--- src/rtl/uart_pkg.sv ---
`default_nettype none
// ============================================================================
// Module   : uart_pkg
// Brief    : Shared UART constants and the TX arbiter FSM state type.
// Revision : 1.0
// ============================================================================
package uart_pkg;

    localparam int UART_DATA_W = 8;

    typedef enum logic [0:0] {
        IDLE = 1'b0,
        XFER = 1'b1
    } tx_state_t;

endpackage : uart_pkg
`default_nettype wire

--- src/rtl/rr_arbiter.sv ---
`default_nettype none
// ============================================================================
// Module   : rr_arbiter
// Brief    : Combinational round-robin pick, first set request after ptr.
// Revision : 1.0
// ============================================================================
module rr_arbiter #(
    parameter int NUM_REQ = 4,
    parameter int IDX_W   = $clog2(NUM_REQ)
) (
    input  logic [NUM_REQ-1:0] req,
    input  logic [IDX_W-1:0]   ptr,
    output logic [IDX_W-1:0]   grant,
    output logic               any
);

    logic [IDX_W-1:0] w_idx;

    // Scan from the farthest offset down so the nearest candidate after ptr wins last.
    always_comb begin
        grant = '0;
        any   = 1'b0;
        w_idx = '0;
        for (int off = NUM_REQ; off >= 1; off--) begin
            w_idx = IDX_W'((int'(ptr) + off) % NUM_REQ);
            if (req[w_idx]) begin
                grant = w_idx;
                any   = 1'b1;
            end
        end
    end

endmodule : rr_arbiter
`default_nettype wire

--- src/rtl/uart_tx_arbiter.sv ---
`default_nettype none
// ============================================================================
// Module   : uart_tx_arbiter
// Brief    : Packet-granular round-robin sharing of the UART TX FIFO write port.
// Revision : 1.0
// ============================================================================
module uart_tx_arbiter
    import uart_pkg::*;
#(
    parameter int NUM_REQ   = 4,
    parameter int DATA_W    = UART_DATA_W,
    parameter int MAX_BURST = 16
) (
    input  logic                        clk,
    input  logic                        reset_n,
    input  logic [NUM_REQ-1:0]          req_valid,
    input  logic [NUM_REQ*DATA_W-1:0]   req_data,
    input  logic [NUM_REQ-1:0]          req_last,
    output logic [NUM_REQ-1:0]          req_ready,
    input  logic                        fifo_full,
    output logic                        fifo_wr_en,
    output logic [DATA_W-1:0]           fifo_data,
    output logic [$clog2(NUM_REQ)-1:0]  grant_id,
    output logic                        busy
);

    localparam int IDX_W = $clog2(NUM_REQ);
    localparam int CNT_W = 8;
    localparam logic [CNT_W-1:0] C_LAST_CNT = CNT_W'(MAX_BURST - 1);

    tx_state_t         r_state;
    logic [IDX_W-1:0]  r_ptr;
    logic [IDX_W-1:0]  r_grant_id;
    logic [CNT_W-1:0]  r_burst_cnt;
    logic              r_busy;

    logic [IDX_W-1:0]  w_arb_grant;
    logic              w_arb_any;
    logic              w_beat;
    logic              w_end_grant;
    logic [DATA_W-1:0] w_req_bytes [NUM_REQ];

    generate
        for (genvar gi = 0; gi < NUM_REQ; gi++) begin : g_unpack
            assign w_req_bytes[gi] = req_data[gi*DATA_W +: DATA_W];
        end
    endgenerate

    rr_arbiter #(
        .NUM_REQ (NUM_REQ),
        .IDX_W   (IDX_W)
    ) u_rr_arbiter (
        .req   (req_valid),
        .ptr   (r_ptr),
        .grant (w_arb_grant),
        .any   (w_arb_any)
    );

    assign w_beat      = (r_state == XFER) & req_valid[r_grant_id] & ~fifo_full;
    assign w_end_grant = w_beat & (req_last[r_grant_id] | (r_burst_cnt == C_LAST_CNT));

    // Write path is combinational from the held grant for zero-latency backpressure.
    always_comb begin
        req_ready  = '0;
        fifo_wr_en = w_beat;
        fifo_data  = '0;
        if (r_state == XFER) begin
            req_ready[r_grant_id] = ~fifo_full;
        end
        if (w_beat) begin
            fifo_data = w_req_bytes[r_grant_id];
        end
    end

    always_ff @(posedge clk or negedge reset_n) begin
        if (!reset_n) begin
            r_state     <= IDLE;
            r_ptr       <= IDX_W'(NUM_REQ - 1);
            r_grant_id  <= '0;
            r_burst_cnt <= '0;
            r_busy      <= 1'b0;
        end else begin
            case (r_state)
                IDLE: begin
                    if (w_arb_any) begin
                        r_grant_id  <= w_arb_grant;
                        r_burst_cnt <= '0;
                        r_busy      <= 1'b1;
                        r_state     <= XFER;
                    end
                end
                XFER: begin
                    if (w_beat) begin
                        r_burst_cnt <= r_burst_cnt + 1'b1;
                        if (w_end_grant) begin
                            r_ptr   <= r_grant_id;
                            r_busy  <= 1'b0;
                            r_state <= IDLE;
                        end
                    end
                end
                default: r_state <= IDLE;
            endcase
        end
    end

    assign grant_id = r_grant_id;
    assign busy     = r_busy;

endmodule : uart_tx_arbiter
`default_nettype wire

--- config.mk ---
export PLATFORM = ihp-sg13g2
export DESIGN_NAME = uart_tx_arbiter
export DESIGN_NICKNAME = d
export VERILOG_FILES = /design/src/rtl/uart_pkg.sv /design/src/rtl/rr_arbiter.sv /design/src/rtl/uart_tx_arbiter.sv
export SDC_FILE = /design/constraint.sdc
export NUM_CORES = 1
export LEC_CHECK = 0
export BUFFER_PORTS_ARGS = -buffer_cell sg13g2_buf_2
export CORE_MARGIN = 20
export CORE_UTILIZATION = 45
export DETAILED_ROUTE_END_ITERATION = 16
export PLACE_DENSITY = 0.75
export SLEW_MARGIN = 25
export SYNTH_ARGS = -nofsm -noshare
export SYNTH_HDL_FRONTEND = slang
export SYNTH_HIERARCHICAL = 1
export SYNTH_SLANG_ARGS = --single-unit
--- constraint.sdc ---
create_clock -name clk -period 1.4 [get_ports clk]
set_clock_uncertainty 0.05 [all_clocks]
set_input_delay 0.21 -clock clk [delete_from_list [all_inputs] [get_ports clk]]
set_output_delay 0.21 -clock clk [all_outputs]
set_load 0.005 [all_outputs]
### Yosys cells after proc, flatten, opt, wreduce, memory -nomap -nowiden

Cells that the tools add are included.

* add/subtract/negate cells: 5
* shifts and indexed selects: 0
* multiplexer cells: 38
* order comparisons: 7
* bitwise gates (word level): 8
* reduce and logical (&&, ||, !) cells: 5
* $mul: 0
* divide/modulo/power cells: 0
* equal/unequal tests: 4

Operators by type and width (number)
* 8-bit two-way mux: 5
* 1-bit two-way mux: 17
* 8-bit binary-select mux with 2-bit select: 1
* 8-bit case mux with 2 select lines: 1
* 2-bit by 3-bit < comparator with 1-bit output, second input constant: 5
* 1-bit binary-select mux with 2-bit select: 6
* 8-bit by 1-bit adder with 8-bit output, second input constant: 1
* 8-bit by 4-bit equality test with 1-bit output, second input constant: 1
* 2-bit two-way mux: 4
* 2-bit by 1-bit != test with 1-bit output, second input constant: 3
* 3-bit AND reduction: 2
* 2-bit by 1-bit adder with 2-bit output, second input constant: 2
* 2-bit adder, second input constant: 2
* 4-bit AND: 1
* 4-bit two-way mux: 1
* 1-bit case mux with 2 select lines: 2
* 2-bit AND reduction: 2
* 1-bit AND: 3
* 3-bit greater-or-equal comparator, second input constant: 1
* 2-bit NOT with 3-bit output: 1
* 1-bit demux with 2-bit select: 1
* 2-bit by 1-bit greater-or-equal comparator with 1-bit output, second input constant: 1
* 1-bit NOT: 2
* 1-bit logical AND: 1
* 1-bit bitwise OR: 1

* register bits after elaboration: 14
* memory bits (writable): 0
* memories kept: 0
* output and inout port bits: 16
* bits in read-only memories: 0
* latch bits: 0

### Logic depth before layout (Yosys ltp)

Gate-level depths: netlist of the first run.

* depth in word-level cells: 9
* gate-level depth with buffers: 6
* gate-level depth less buffers: 6

### Hierarchy

The synthesis of the first run kept the hierarchy.

Modules (own cells, without submodules)
* uart_tx_arbiter: cells an instance 110, area an instance 1984.9 µm², seq. area each 685.8 µm², times used 1
* rr_arbiter: cells an instance 15, area an instance 141.5 µm², seq. area each 0.0 µm², times used 1

### Worst setup path before layout of the first run

Ideal clock, no wire load.

* kind: register to output
* start point: reg r_grant_id[0], in the netlist grant_id[0]
* end point: out fifo_data[1]
* buffers on the path: 2
* data arrival time: 0.872 ns
* required time: 1.140 ns
* stages on the path, launching flop included: 5
* path slack: 0.268 ns
* path through: dfrbpq_1 > buf_8 > buf_1 > mux4_1 > and2_1

* word-level cells in the longest chain between the ends: 5

RTL lines
* from (decl): line uart_tx_arbiter.sv:33 `logic [IDX_W-1:0] r_grant_id;`
* from (signal assigned): line uart_tx_arbiter.sv:86 `r_grant_id <= w_arb_grant;`
* 1-bit binary-select mux with 2-bit select or 2-bit NOT with 3-bit output (tied branches): line uart_tx_arbiter.sv:59, uart_tx_arbiter.sv:71
* 1-bit two-way mux (implied by the code) or 8-bit binary-select mux with 2-bit select (tied branches): line uart_tx_arbiter.sv:59, uart_tx_arbiter.sv:71
* 1-bit AND or 8-bit two-way mux (tied branches) (2 in a row): line uart_tx_arbiter.sv:59, uart_tx_arbiter.sv:71
* 8-bit two-way mux (*): line uart_tx_arbiter.sv:70 `if (w_beat) begin`
* to (decl): line uart_tx_arbiter.sv:22 `output logic [DATA_W-1:0] fifo_data,`

Mark *: on every way between the ends. The rest lies on a longest branch, timed or not. The select of a mux whose other input is x is not followed.

### Worst setup path after layout of the first run

* start point: reg r_grant_id[0], in the netlist grant_id[0]
* end point: out fifo_data[5]

Same word-level chain as after synthesis.

==> results of run 1 <==
-- worst max-delay path, stage by stage, from the launching register on --
cell and delay (ps):
dfrbpq_2 240, mux4_1 270, and2_2 130, buf_1 90
and2_1 70, buf_2 80
-- synthesized netlist by cell type (2+ instances only) --
library cell | n | share of area
a21oi_1 | 10 | 0.043
a221oi_1 | 2 | 0.014
a22oi_1 | 2 | 0.010
and2_1 | 15 | 0.064
and3_1 | 5 | 0.030
buf_1 | 5 | 0.017
buf_8 | 2 | 0.022
dfrbpq_1 | 14 | 0.32
inv_1 | 14 | 0.036
mux2_1 | 11 | 0.094
mux4_1 | 11 | 0.20
nand2_1 | 2 | 0.0068
nand2b_1 | 2 | 0.0085
nand3_1 | 3 | 0.013
nand4_1 | 4 | 0.020
nor2_1 | 9 | 0.031
nor2b_1 | 3 | 0.013
nor3_1 | 2 | 0.0085
o21ai_1 | 2 | 0.0085
-- per-stage QoR --
stage / total power (W) / area [um2] / hold WS (ps) / instances
after floorplan: 0.001503 / 2126 / 220.9 / 125
after global placement: 0.001716 / 2636 / 238.8 / 185
after detailed placement: 0.001738 / 2636 / 246.2 / 185
after CTS: 0.001858 / 2673 / 212.6 / 188
after global routing: 0.002011 / 2742 / 212.9 / 194
final: 0.001907 / 2742 / 217.7 / 194
-- flip-flops by register name, summed over array words and instances, names as in the netlist --
name	cells
busy	1
grant_id	2
r_burst_cnt	8
r_ptr	2
r_state	1
-- metal layers --
metal | up-vias | part of all wire | GRT usage | wire length, um
Metal5 | - | 0 | 0 | 0
Metal2 | 533 | 0.55 | 0.1573 | 2885
Metal4 | 0 | 0.0084 | 0 | 44
Metal1 | 607 | - | - | -
Metal3 | 18 | 0.44 | 0.09259 | 2330
-- placed cells by master (no fill, tap or decap) --
cell type  netlist  layout
a21o_1           1       1
a21oi_1         10      10
a221oi_1         2       2
a22oi_1          2       2
and2_1          15      14
and2_2           0       1
and3_1           5       5
and4_1           1       1
buf_1            5      13
buf_2            1      62
buf_4            1       1
buf_8            2       2
dfrbpq_1        14      13
dfrbpq_2         0       1
inv_1           14      14
mux2_1          11      11
mux4_1          11      11
nand2_1          2       2
nand2b_1         2       2
nand3_1          3       3
nand4_1          4       4
nor2_1           9       9
nor2b_1          3       3
nor2b_2          1       1
nor3_1           2       2
nor4_1           1       1
o21ai_1          2       2
or4_1            1       1
-- kinds of logic after synthesis --
kind of cell / Yosys count / synth area share
flip-flops: 14 / 0.3225
AO/OA/AOI/OAI: 17 / 0.08103
AND/OR/NAND/NOR: 49 / 0.2193
buffers and inverters: 23 / 0.08618
multiplexers: 22 / 0.2910
-- power breakdown --
group | internal [W] | total, W | switching (W)
combinational | 0.000607 | 0.00101 | 0.000407
clock | 0.0000430 | 0.000114 | 0.0000713
sequential | 0.000707 | 0.000779 | 0.0000727
-- final cells by class --
type	count	share of cell area
clock buffers	3	0.009927
inverters	14	0.02780
multi-input cells	88	0.4593
flip-flops and latches	14	0.2508
repair buffers	75	0.2522
-- repair_timing --
item | in CTS | in global routing
setup buffers | 0 | 6
endpoints found under the hold margin | 0 | 0
endpoints found under the setup margin | 4 | 4
resized for setup | 3 | 3
pin swaps | 0 | 0
-- path summary, 6_finish.rpt --
path | start | to | depth (start not counted)
hold / removal | reset_n | r_burst_cnt[7] | 1
min in group clk | req_valid[0] | grant_id[0] | 4
setup / recovery | grant_id[0] | fifo_data[5] | 5
max in group asynchronous | reset_n | busy | 2
setup reg to reg | grant_id[0] | r_burst_cnt[7] | 5
hold reg to reg | busy | busy | 2
==> qor.yml, run 1 <==
status: "complete, no violations"
rsz0062_at_grt: "false"
synth_ff_type: "dfrbpq_1"
placementRows: 17
yosysWarnings: 4
postSynthCellCount: 125
insertion_delay_ps: 170
dr.pass1.iters: 4
dp_slack_ps: 133.5
grt-ovfl-total: 0
fill_cells: 232
fin_util: 0.6259
h-tree-depth: 1
fp.dieW_um: 108.7
critPathArrivalTime_ps: 1060
worst_pin_slew_ps: 274.7
finalSetupTns_ps: 0
setup_viol_count_final: 0
drc: 0
setup_ws_ps: 81.25
synth_seq_area_share: 0.3225
vias: 1158
finalMaxSlewViolations: 0
numCtsBuffers: 3
ys_seq_elements: 14
io_buffers: 58
seqCellArea_um2: 687.7
path_max_fanout: 5
finalHoldViolCount: 0
synthesis.area_mm2: 0.002126
end_kind: "output port"
grt_max_degree: 9
nWellTaps: 0
drt-total-wl_mm: 5.260
ant_nets: 0
grtUsageTotal: 0.06037
post-route-period-util: 0.9420
cts_hold_buf: 0
cp-start-kind: "flip-flop"
root_buffer: "buf_2"
reg2reg_slack_ps: 180
p_per_area_mw_per_mm2: 695.7
die_h_um: 108.7
cp.required_ps: 1140
initial_core_util: 0.4855
wl_per_cell_um: 27.11
fin_nets: 239
fanout_violations: 0
io_pins: 59
coreArea_mm2: 0.004380
gp_congestion: 0.6141
ir_drop_mv: 4.376
clk_pin_slew_ps: 70
drive_gt1_frac: 0.3505
antenna_found_initial: 0
worstHoldPathType: "primary input to asynchronous set/reset pin"
clock-sinks: 14
leakagePower_nw: 119.9
cts_buffer_depth: 2
slew_headroom: 0.8905
criticalPathCategory: "flip-flop to output port"
synth_cell_type_count: 26
dieArea_mm2: 0.01182
areaGrowthSynthToFinish_pct: 28.92
hpwlAfterDp_mm: 4.428
via_per_inst: 5.969
drtIter0Drc: 78
syn-num-nets: 168
fmax_mhz: 758.3
cts_tree: "built"
grt_pass1_wl_mm: 7.992
grt_pass1_vias: 1237
avgSynthCellArea_um2: 17.01
cap_violations: 0
multi_input_area_mm2: 0.001259
fin_crit_ps: 1319
antenna_cells: 0
Power figures use the tool's default switching activity.
==> inputs of run 2 (changes only) <==
--- a/config.mk
+++ b/config.mk
@@ -7,9 +7,9 @@
 export LEC_CHECK = 0
 export BUFFER_PORTS_ARGS = -buffer_cell sg13g2_buf_2
 export CORE_MARGIN = 20
-export CORE_UTILIZATION = 45
+export CORE_UTILIZATION = 49
 export DETAILED_ROUTE_END_ITERATION = 16
-export PLACE_DENSITY = 0.75
+export PLACE_DENSITY = 0.81
 export SLEW_MARGIN = 25
 export SYNTH_ARGS = -nofsm -noshare
 export SYNTH_HDL_FRONTEND = slang
==> run 2 against run 1 <==
Sequential cell count unchanged. Critical path depth unchanged. Fmax up 1.0%. Wire length up 0.80%. Via count down 2.3%. Final cell count down 2.1%. Global-route usage up 0.72 points. Combinational power about the same. Die area down 5.2%. Sequential share of layout area up 0.40 points. Design area down 1.6%. Critical endpoint is now fifo_data[4].
==> qor.yml, run 2 (synthesized netlist as in run 1, its figures left out) <==
fanout_violations: 0  # unchanged
coreArea_mm2: 0.003948  # -9.9%
dieArea_mm2: 0.01121  # -5.2%
cp_common_cell: "buf_2"
fin_crit_ps: 1306  # -13.25 ps
leakagePower_nw: 96.76  # -19%
fin_util: 0.6834  # +0.05743
cts_tree: "built"
initial_core_util: 0.5386  # +0.05310
placed_area_mm2: 0.002644  # +0.28%
ir_drop_mv: 5.716  # +31%
final_common_cell: "buf_2"
largest_register_ffs: 8  # unchanged
ant_nets: 0  # unchanged
h-tree-depth: 1  # unchanged
slowest_stage: "mux4_1"
die_h_um: 105.9  # -2.6%
antenna_found_initial: 0  # unchanged
finalSetupTns_ps: 0  # unchanged
grt-ovfl-total: 0  # unchanged
areaGrowthSynthToFinish_pct: 26.88
cap_violations: 0  # unchanged
cp.required_ps: 1140  # about the same
drc: 0  # unchanged
dr.pass1.iters: 4  # unchanged
drt-total-wl_mm: 5.302  # +0.80%
drive_gt1_frac: 0.3579  # +0.007379
worst_path_largest_cell_delay_ps: 230  # -40 ps
critical_path.top_delay_family: "buffers and inverters"
setup_viol_count_final: 0  # unchanged
fmax_mhz: 766.0  # +1.0%
crit_chain: "buf_2 > buf_4 > mux4_1 > and2_1 > buf_2"
root_buffer: "buf_2"
status: "complete, no violations"
finalMaxSlewViolations: 0  # unchanged
p_per_area_mw_per_mm2: 697.0  # +0.19%
io_pins: 59  # unchanged
grt_max_degree: 9  # unchanged
rsz0062_at_grt: "false"
clk_pin_slew_ps: 70  # about the same
worstHoldPathType: "primary input to asynchronous set/reset pin"
fin_nets: 235  # -1.7%
insertion_delay_ps: 180  # about the same
final_cell_count_no_fill: 190  # -2.1%
fill_cells: 192  # -17%
gp_congestion: 0.5662  # -7.8%
vias: 1131  # -2.3%
placementRows: 16  # -1
wl_per_cell_um: 27.91  # +2.9%
fin_worst_hold_slack_ps: 234.6  # +16.94 ps
antenna_cells: 0  # unchanged
critPathArrivalTime_ps: 1050  # about the same
drtIter0Drc: 91  # +17%
place_inst: 187  # +1.1%
grt_pass1_wl_mm: 8.172  # +2.3%
fin_area_mm2: 0.002698  # -1.6%
slew_headroom: 0.8731  # -0.01738
hpwlAfterDp_mm: 4.536  # +2.4%
cts_hold_buf: 0  # unchanged
io_buffers: 58  # unchanged
via_per_inst: 5.953  # -0.28%
post-route-period-util: 0.9325  # -0.009464
numCtsBuffers: 3  # unchanged
grt_pass1_vias: 1216  # -1.7%
cp-start-kind: "flip-flop"
criticalPathCategory: "flip-flop to output port"
fp.dieW_um: 105.9  # -2.6%
finalHoldViolCount: 0  # unchanged
end_kind: "output port"
worst_pin_slew_ps: 318.2  # +43.59 ps
top_register: "r_burst_cnt"
cts_setup_buffers: 0  # unchanged
nWellTaps: 0  # unchanged
cts_buffer_depth: 2  # unchanged
path_buf_inv: 3  # +1
clock-sinks: 14  # unchanged
grtUsageTotal: 0.06762  # +0.007244
path_max_fanout: 6  # +1
layout_common_cells: "buf_2, inv_1, and2_1"
==> run 2: worst register-to-register path, stage by stage (launching register included) <==
cell      delay [ps]
dfrbpq_2         220
mux4_1           220
buf_1            140
buf_1            160
nand4_1          170
mux2_1           170
==> run 2: what timing repair did <==
action	4_1_cts	5_1_grt
endpoints found under the setup margin	4	5
resized for setup	1	5
pin swaps	0	1
==> run 2: where the power goes <==
group / total [W] / internal [W] / switching, W
Clock: 0.000119 / 0.0000431 / 0.0000755
Combinational: 0.000990 / 0.000582 / 0.000408
Sequential: 0.000772 / 0.000706 / 0.0000654
==> run 2: worst paths after layout <==
| kind | slack [ps] | to | cells after the start | start |
|---|---|---|---|---|
| min | 230 | grant_id[0] | 1 | reset_n |
| min in group clk | 240 | grant_id[0] | 4 | req_valid[0] |
| max in group asynchronous | 800 | r_state | 2 | reset_n |
| min reg2reg | 260 | busy | 2 | busy |
| max | 90 | fifo_data[4] | 5 | grant_id[1] |
| max reg2reg | 180 | r_burst_cnt[5] | 5 | grant_id[0] |
==> run 2: cell type report <==
class                      count  area (um2)  area share
clock buffer                   3       27.22     0.01009
timing repair buffer          71       647.7      0.2401
inverter                      14       76.20     0.02824
multi-input combinational     88        1259      0.4667
sequential                    14       687.7      0.2549
==> run 2: per-layer routing <==
metal   wire length [um]  GRT usage  vias to the layer above
Metal4               166   0.002217                        0
Metal2              3315     0.1991                      509
Metal1                 -          -                      600
Metal5                 0          0                        -
Metal3              1819    0.08496                       22
==> run 2: through the flow <==
step                worst slack [ps]  power [W]
detailed placement             135.6   0.001743
floorplan                      267.8   0.001503
CTS                            4.216   0.001858
global placement               178.8   0.001710
global route                   7.108   0.001990
finish                         94.50   0.001880
==> inputs of run 3 (changes only) <==
--- a/config.mk
+++ b/config.mk
@@ -6,7 +6,7 @@
 export NUM_CORES = 1
 export LEC_CHECK = 0
 export BUFFER_PORTS_ARGS = -buffer_cell sg13g2_buf_2
-export CORE_MARGIN = 20
+export CORE_MARGIN = 30
 export CORE_UTILIZATION = 49
 export DETAILED_ROUTE_END_ITERATION = 16
 export PLACE_DENSITY = 0.81
==> run 3 against run 2 <==
Hold slack got worse by 14 ps. Critical path depth is the same. Global-route usage is 1.9 points lower. Register-to-register slack gained 80 ps. Final cell count is 2.1% higher. Via count increased by 1.4%. Critical path type unchanged. First-iteration DRC count down 6.6%. Sequential cell count did not move. Design area increased by 1.4%. Sequential power increased by 2%. Setup slack lost 3.8 ps. Power up 1.6%.
==> qor.yml, run 3 (synthesized netlist as in run 1, its figures left out) <==
criticalPathCategory: "flip-flop to output port"
layout_common_cells: "buf_2, inv_1, and2_1"
worstReg2RegStart: "grant_id[1]"
path_max_fanout: 7  # +1
insertion_delay_ps: 180  # about the same
die_h_um: 125.9  # +19%
finalMaxSlewViolations: 0  # unchanged
fin_area_mm2: 0.002736  # +1.4%
antenna_found_initial: 0  # unchanged
hpwlAfterDp_mm: 5.028  # +11%
drc: 0  # unchanged
io_buffers: 58  # unchanged
worstHoldPathType: "primary input to asynchronous set/reset pin"
rsz0062_at_grt: "false"
fill_cells: 209  # +8.9%
initial_core_util: 0.5069  # -0.03168
final_common_cell: "buf_2"
end_kind: "output port"
drt-total-wl_mm: 5.745  # +8.4%
finalSetupTns_ps: 0  # unchanged
grt_max_degree: 9  # unchanged
via_per_inst: 5.912  # -0.68%
fmax_mhz: 763.7  # -0.29%
cap_violations: 0  # unchanged
status: "complete, no violations"
placementRows: 17  # +1
largest_register_ffs: 8  # unchanged
worst_pin_slew_ps: 294.5  # -23.71 ps
top_register: "r_burst_cnt"
fp.dieW_um: 125.9  # +19%
drive_gt1_frac: 0.3608  # +0.002930
setup_viol_count_final: 0  # unchanged
cts_tree: "built"
fin_nets: 239  # +1.7%
dr.pass1.iters: 4  # unchanged
dieArea_mm2: 0.01584  # +41%
grt_pass1_wl_mm: 8.409  # +2.9%
p_total_w: 0.001911  # +1.6%
antenna_cells: 0  # unchanged
io_pins: 59  # unchanged
root_buffer: "buf_2"
fanout_violations: 0  # unchanged
coreArea_mm2: 0.004195  # +6.3%
ir_drop_mv: 6.060  # +6.0%
p_per_area_mw_per_mm2: 698.5  # +0.21%
areaGrowthSynthToFinish_pct: 28.67
placed_area_mm2: 0.002645  # about the same
crit_start: "grant_id[0]"
cp-start-kind: "flip-flop"
leakagePower_nw: 111.0  # +15%
fin_crit_ps: 1309  # +3.847 ps
post-route-period-util: 0.9352  # +0.002748
cp.required_ps: 1140  # about the same
numCtsBuffers: 3  # unchanged
h-tree-depth: 1  # unchanged
drtIter0Drc: 85  # -6.6%
gp_congestion: 0.5963  # +5.3%
critPathArrivalTime_ps: 1050  # about the same
slew_headroom: 0.8825  # +0.009454
grtUsageTotal: 0.04834  # -0.01928
ant_nets: 0  # unchanged
finalHoldViolCount: 0  # unchanged
clk_pin_slew_ps: 80  # about the same
nWellTaps: 0  # unchanged
wl_per_cell_um: 29.61  # +6.1%
cts_buffer_depth: 2  # unchanged
vias: 1147  # +1.4%
grt-ovfl-total: 0  # unchanged
grt_pass1_vias: 1202  # -1.2%
clock-sinks: 14  # unchanged
reg2reg_depth: 4  # -1
run 3: path summary, 6_finish.rpt:
check,slack (ps),to
setup / recovery,90,fifo_data[3]
hold / removal,220,r_burst_cnt[7]
setup reg to reg,260,r_ptr[0]
hold reg to reg,260,busy
max in group asynchronous,780,busy
min in group clk,220,grant_id[0]
run 3: report_power, final:
part / switching (W) / internal, W
combinational: 0.000401 / 0.000601
sequential: 0.0000804 / 0.000709
clock: 0.0000766 / 0.0000432
run 3: worst max-delay path: stages, from the launching register on:
cell and delay [ps]:
dfrbpq_2 230, mux4_1 230, and2_2 130, buf_4 110, and2_1 80, buf_2 80
run 3: area by class of cell:
| class | instances | area [um2] | share of cell area |
|---|---|---|---|
| multi-input cells | 88 | 1259 | 0.4602 |
| clock buffers | 3 | 27.22 | 0.009947 |
| flip-flops and latches | 14 | 689.5 | 0.2520 |
| inverters | 14 | 76.20 | 0.02785 |
| repair buffers | 75 | 684.0 | 0.2500 |
run 3: repair_timing:
item,4_1_cts,5_1_grt
setup buffers,0,5
cloned,0,0
hold buffers,0,0
setup endpoints to repair,5,8
gates resized for setup,2,5
run 3: per-layer routing:
metal	track usage	routed length, um	vias up
Metal1	-	-	608
Metal2	0.1176	3067	521
Metal3	0.07992	2625	18
Metal4	0	52	0
Metal5	0	0	-
run 3: stage by stage:
stage               setup slack (ps)  cells  hold WS [ps]  utilization
finish                         90.65    194         220.7       0.6522
global route                   13.55    194         206.0       0.6522
CTS                            13.93    189         213.4       0.6380
detailed placement             124.9    186         245.1       0.6306
global placement               179.7    186         242.6       0.6306
floorplan                      267.8    125         220.9            -
